`src/rtl/wavetable_reader.sv`:
```
`default_nettype none
// ============================================================================
// Module      : wavetable_reader
// Description : NCO wavetable read side. Advances a phase accumulator per
//               sample tick, reads two adjacent samples from a 1-cycle ROM
//               and emits their linear interpolation.
// Revision    : 1.0 - initial release
// ============================================================================
module wavetable_reader #(
    parameter int PHASE_W   = 24,
    parameter int IDX_W     = 7,
    parameter int TABLE_LEN = 128,
    parameter int NUM_WAVES = 5,
    parameter int ADDR_W    = 10
) (
    input  logic               clk,
    input  logic               rst_n,
    input  logic               sample_tick,
    input  logic [PHASE_W-1:0] phase_inc,
    input  logic               phase_rst,
    input  logic [2:0]         wave_sel,
    output logic               rom_re,
    output logic [ADDR_W-1:0]  rom_addr,
    input  logic [7:0]         rom_data,
    output logic [7:0]         out_sample,
    output logic               out_valid,
    output logic               busy,
    output logic               overrun
);

    typedef enum logic [2:0] {
        S_IDLE = 3'd0,
        S_RD0  = 3'd1,
        S_RD1  = 3'd2,
        S_CAP1 = 3'd3,
        S_CALC = 3'd4
    } state_t;

    localparam logic [2:0] C_WS_MAX = 3'(NUM_WAVES - 1);

    state_t              r_state;
    state_t              w_next;
    logic [PHASE_W-1:0]  r_phase;
    logic [IDX_W-1:0]    r_idx;
    logic [7:0]          r_frac;
    logic [ADDR_W-1:0]   r_base;
    logic [7:0]          r_s0;
    logic [7:0]          r_s1;

    logic                w_accept;
    logic [PHASE_W-1:0]  w_p;
    logic [2:0]          w_ws;
    logic [ADDR_W-1:0]   w_base;
    logic [IDX_W-1:0]    w_idx_nxt;
    logic signed [8:0]   w_diff;
    logic signed [16:0]  w_prod;
    logic signed [16:0]  w_shift;
    logic signed [16:0]  w_sum;
    logic                w_unused_hi;

    assign w_accept  = sample_tick && (r_state == S_IDLE);
    assign w_p       = phase_rst ? '0 : r_phase;
    assign w_ws      = (wave_sel > C_WS_MAX) ? C_WS_MAX : wave_sel;
    assign w_base    = ADDR_W'(w_ws) * ADDR_W'(TABLE_LEN);
    // Second read wraps within the current table rather than spilling into the next wave
    assign w_idx_nxt = r_idx + IDX_W'(1);

    assign w_diff  = $signed({1'b0, r_s1}) - $signed({1'b0, r_s0});
    assign w_prod  = $signed({{8{w_diff[8]}}, w_diff}) * $signed({9'd0, r_frac});
    assign w_shift = w_prod >>> 8;
    assign w_sum   = $signed({9'd0, r_s0}) + w_shift;
    assign w_unused_hi = ^w_sum[16:8];

    assign busy = (r_state != S_IDLE);

    always_ff @(posedge clk or negedge rst_n) begin
        if (!rst_n) begin
            r_state <= S_IDLE;
        end else begin
            r_state <= w_next;
        end
    end

    always_comb begin
        w_next = r_state;
        case (r_state)
            S_IDLE:  if (sample_tick) w_next = S_RD0;
            S_RD0:   w_next = S_RD1;
            S_RD1:   w_next = S_CAP1;
            S_CAP1:  w_next = S_CALC;
            S_CALC:  w_next = S_IDLE;
            default: w_next = S_IDLE;
        endcase
    end

    always_ff @(posedge clk or negedge rst_n) begin
        if (!rst_n) begin
            r_phase    <= '0;
            r_idx      <= '0;
            r_frac     <= '0;
            r_base     <= '0;
            r_s0       <= '0;
            r_s1       <= '0;
            rom_re     <= 1'b0;
            rom_addr   <= '0;
            out_sample <= '0;
            out_valid  <= 1'b0;
            overrun    <= 1'b0;
        end else begin
            out_valid <= 1'b0;
            if (sample_tick && (r_state != S_IDLE)) begin
                overrun <= 1'b1;
            end
            case (r_state)
                S_IDLE: begin
                    if (w_accept) begin
                        r_phase  <= w_p + phase_inc;
                        r_idx    <= w_p[PHASE_W-1 -: IDX_W];
                        r_frac   <= w_p[PHASE_W-1-IDX_W -: 8];
                        r_base   <= w_base;
                        rom_re   <= 1'b1;
                        rom_addr <= w_base + ADDR_W'(w_p[PHASE_W-1 -: IDX_W]);
                    end
                end
                S_RD0: begin
                    rom_addr <= r_base + ADDR_W'(w_idx_nxt);
                end
                S_RD1: begin
                    r_s0   <= rom_data;
                    rom_re <= 1'b0;
                end
                S_CAP1: begin
                    r_s1 <= rom_data;
                end
                S_CALC: begin
                    out_sample <= w_sum[7:0];
                    out_valid  <= 1'b1;
                end
                default: begin
                    rom_re <= 1'b0;
                end
            endcase
        end
    end

endmodule
`default_nettype wire

```
`config.mk`:
```
export PLATFORM = asap7
export DESIGN_NAME = wavetable_reader
export DESIGN_NICKNAME = d
export VERILOG_FILES = /design/src/rtl/wavetable_reader.sv
export SDC_FILE = /design/constraint.sdc
export NUM_CORES = 1
export LEC_CHECK = 0
export BUFFER_PORTS_ARGS = -buffer_cell BUFx4_ASAP7_75t_R
export CORE_MARGIN = 0.5
export CORE_UTILIZATION = 35
export CORNER = BC
export CTS_BUF_LIST = BUFx16f_ASAP7_75t_R
export DETAILED_ROUTE_END_ITERATION = 7
export RECOVER_POWER = 50
export SETUP_SLACK_MARGIN = 15.0
export SKIP_LAST_GASP = 1
export SYNTH_ARGS = -nofsm -noshare
export SYNTH_HDL_FRONTEND = slang
export SYNTH_SLANG_ARGS = --single-unit
export TNS_END_PERCENT = 50
```
`constraint.sdc`:
```
# times in ps, capacitances in fF
create_clock -name clk -period 1840 [get_ports clk]
set_clock_uncertainty 10 [all_clocks]
set_input_delay 276 -clock clk [delete_from_list [all_inputs] [get_ports clk]]
set_output_delay 276 -clock clk [all_outputs]
set_load 5 [all_outputs]
```
==> impl_metrics.env <==
export IMPL_status="complete, no violations"
export IMPL_synth_area_leaders="DFFASRHQNx1, XNOR2x2, FAx1"
export IMPL_ant_nets=0
export IMPL_synth_top_area_share_pct=24.3
export IMPL_portBuffers=60
export IMPL_vias_per_cell=6.96
export IMPL_ctsHoldBuffers=0
export IMPL_syn_inst=1034
export IMPL_grt_pass1_wl_um=3990
export IMPL_insertion_delay_ps=41
export IMPL_drtPass1Iterations=4
export IMPL_cts_sinks=82
export IMPL_rows=70
export IMPL_grt_total_usage_pct=7.48
export IMPL_route_detailed_drc=0
export IMPL_fin_crit_ps=891
export IMPL_routedWlPerCell_um=1.89
export IMPL_setup_tns_ps=0
export IMPL_yosysWarnings=1
export IMPL_synth_seq_cells=82
export IMPL_area_growth_pct=10.0
export IMPL_ys_flop_type="DFFASRHQNx1"
export IMPL_hold_viol=0
export IMPL_finalCritPeriodShare_pct=48.4
export IMPL_h_tree_depth=3
export IMPL_final_cell_area_um2=141
export IMPL_die_x_um=20.1
export IMPL_start_util_pct=35.6
export IMPL_core_um2=360
export IMPL_clockBufferDepth=2
export IMPL_num_antenna_cells=0
export IMPL_hp_class="reg -> reg"
export IMPL_drive_gt1_share_pct=29.4
export IMPL_drv_slew=0
export IMPL_wl_m4_um=146
export IMPL_wl_m2_um=985
export IMPL_critPathMaxFanout=52
export IMPL_slew_headroom_pct=0.868
export IMPL_num_vias=8875
export IMPL_cts_buffers=9
export IMPL_worst_pin_slew_ps=317
export IMPL_syn_area_per_cell_um2=0.124
export IMPL_grt_pass1_vias=8311
export IMPL_async_reset_ff_share_pct=100
export IMPL_yosysTopAreaCell="DFFASRHQNx1"
export IMPL_highest_layer="M5"
export IMPL_fill_cells=1798
export IMPL_end_kind="flip-flop"
export IMPL_wl_um=2410
export IMPL_rsz0062_at_grt="false"
export IMPL_dp_hpwl_um=1860
export IMPL_yosysSeqAreaShare_pct=24.3
export IMPL_fp_dieArea_um2=405
export IMPL_cts_tree="done"
export IMPL_crit_path_start_kind="input pin"
export IMPL_path_class="in -> reg"
export IMPL_overflow=0
export IMPL_ios=61
export IMPL_cp_data_arrival_time_ps=905
export IMPL_synth_area_um2=128
export IMPL_grt_start_max_net_pins=83
export IMPL_die_height_um=20.1
export IMPL_synthDistinctLibCells=48
export IMPL_cts_resized=0
export IMPL_fmax_mhz=1120
export IMPL_place_gp_congestion=0.543
export IMPL_cts_root_buf="BUFx16f"
export IMPL_final_net_count=1223
export IMPL_drtIter0Drc=176
export IMPL_setup_viol=0
export IMPL_cts_setup_buffers=0
export IMPL_wl_m3_um=1230
export IMPL_cp_data_required_time_ps=1854
export IMPL_clk_pin_slew_ps=10
export IMPL_drv_cap=0
export IMPL_dpl_cell_area_um2=138
[synthesized netlist by cell type, types with 4 or more instances]
| cell type | number |
|---|---|
| XNOR2x2 | 70 |
| AO221x1 | 11 |
| AOI22x1 | 5 |
| INVx1 | 159 |
| OR4x1 | 16 |
| AOI21x1 | 19 |
| OA211x2 | 22 |
| AO21x1 | 75 |
| AO22x1 | 5 |
| DFFASRHQNx1 | 82 |
| BUFx2 | 48 |
| NAND2x1 | 70 |
| FAx1 | 53 |
| OA21x2 | 28 |
| BUFx3 | 4 |
| AND4x1 | 5 |
| AND5x1 | 4 |
| OR3x1 | 25 |
| AO32x1 | 13 |
| AND3x1 | 37 |
| NOR2x1 | 96 |
| MAJx2 | 21 |
| XOR2x2 | 12 |
| OAI21x1 | 26 |
| AO31x2 | 9 |
| OR2x2 | 33 |
| AND2x2 | 46 |
[stage by stage]
step | instances | utilization (%) | hold slack [ps] | worst slack [ps]
after floorplan | 1115 | - | 28.6 | 900
after global placement | 1260 | 38.2 | 29.5 | 924
after detailed placement | 1260 | 38.2 | 30.1 | 928
after CTS | 1276 | 39.1 | 30.3 | 970
after global routing | 1276 | 39.1 | 31.9 | 933
final | 1276 | 39.1 | 30.5 | 949
[metal layers]
layer	vias up	track usage [%]
M5	0	1.68
M6	0	0
M4	54	1.58
M3	356	15.4
M1	3381	-
M7	-	0
M2	5084	17.7
[path summary, 6_finish.rpt]
path                           start       endpoint  slack (ps)  depth (start not counted)
max in group asynchronous      rst_n     r_phase[1]        1470                          1
min                        r_base[9]      r_base[9]          30                          1
min reg2reg                r_base[9]      r_base[9]          30                          1
max reg2reg                  r_s0[0]  out_sample[6]        1078                         30
max                        phase_rst    r_phase[22]         949                         26
min in group asynchronous      rst_n  out_sample[1]         272                          1
[area by class of cell]
class | count | area (µm²) | share of cell area [%]
inverters | 162 | 7.16 | 5.08
clock buffers | 9 | 2.89 | 2.05
clock inverters | 7 | 0.554 | 0.393
flip-flops and latches | 82 | 31.1 | 22.1
repair buffers | 60 | 6.07 | 4.30
multi-input cells | 734 | 85.5 | 60.7
well taps | 140 | 4.08 | 2.90
tie cells | 82 | 3.59 | 2.54
[sequential cells by signal, indices dropped and copies added (netlist names)]
signal and flops:
r_idx 7, r_phase 24, r_frac 8, r_s1 8, r_state 3, out_sample 8, rom_addr 10, r_base 3
out_valid 1, overrun 1, r_s0 8, rom_re 1
[cells in the final DEF (no fill, tap or decap), drive strengths merged, types with 4 or more instances in the layout]
| cell | n |
|---|---|
| INV | 169 |
| NOR2 | 97 |
| DFFASRHQN | 82 |
| TIEHI | 82 |
| AO21 | 77 |
| XNOR2 | 73 |
| NAND2 | 70 |
| BUF | 69 |
| FA | 53 |
| AND2 | 47 |
| AND3 | 37 |
| OR2 | 33 |
| OA21 | 28 |
| OAI21 | 26 |
| OR3 | 25 |
| OA211 | 22 |
| MAJ | 21 |
| AOI21 | 19 |
| OR4 | 16 |
| AO32 | 13 |
| XOR2 | 13 |
| AO221 | 12 |
| AO31 | 9 |
| AO22 | 7 |
| AND4 | 6 |
| AOI22 | 5 |
| AND5 | 4 |
[kinds of logic after synthesis]
kind of cell / count (synthesis) / share of synthesized area, %
buffers and inverters: 217 / 8.93
AOI/OAI and AO/OA: 232 / 21.3
other: 1 / 0.0341
and+or+nand+nor: 342 / 24.1
adders and majority gates: 74 / 10.6
DFF: 82 / 24.3
xor gates and xnor gates: 86 / 10.8
[critical path, stage by stage]
cell and delay (ps):
BUFx4 35, OR3x1 42, FAx1 18, INVx1 12
FAx1 22, FAx1 23, FAx1 21, INVx1 12
FAx1 17, INVx1 12, FAx1 33, FAx1 28
INVx1 25, AOI21x1 10, OR4x1 31, AO21x1 27
AO31x2 18, AND5x1 18, OR3x1 26, AO32x1 29
AO32x1 22, AND3x1 21, OR5x1 34, AND5x1 23
NAND3x1 15, OA211x2 24
Power is not shown: default switching activity piles up to over one toggle a cycle in this logic, so the estimate is an artifact.
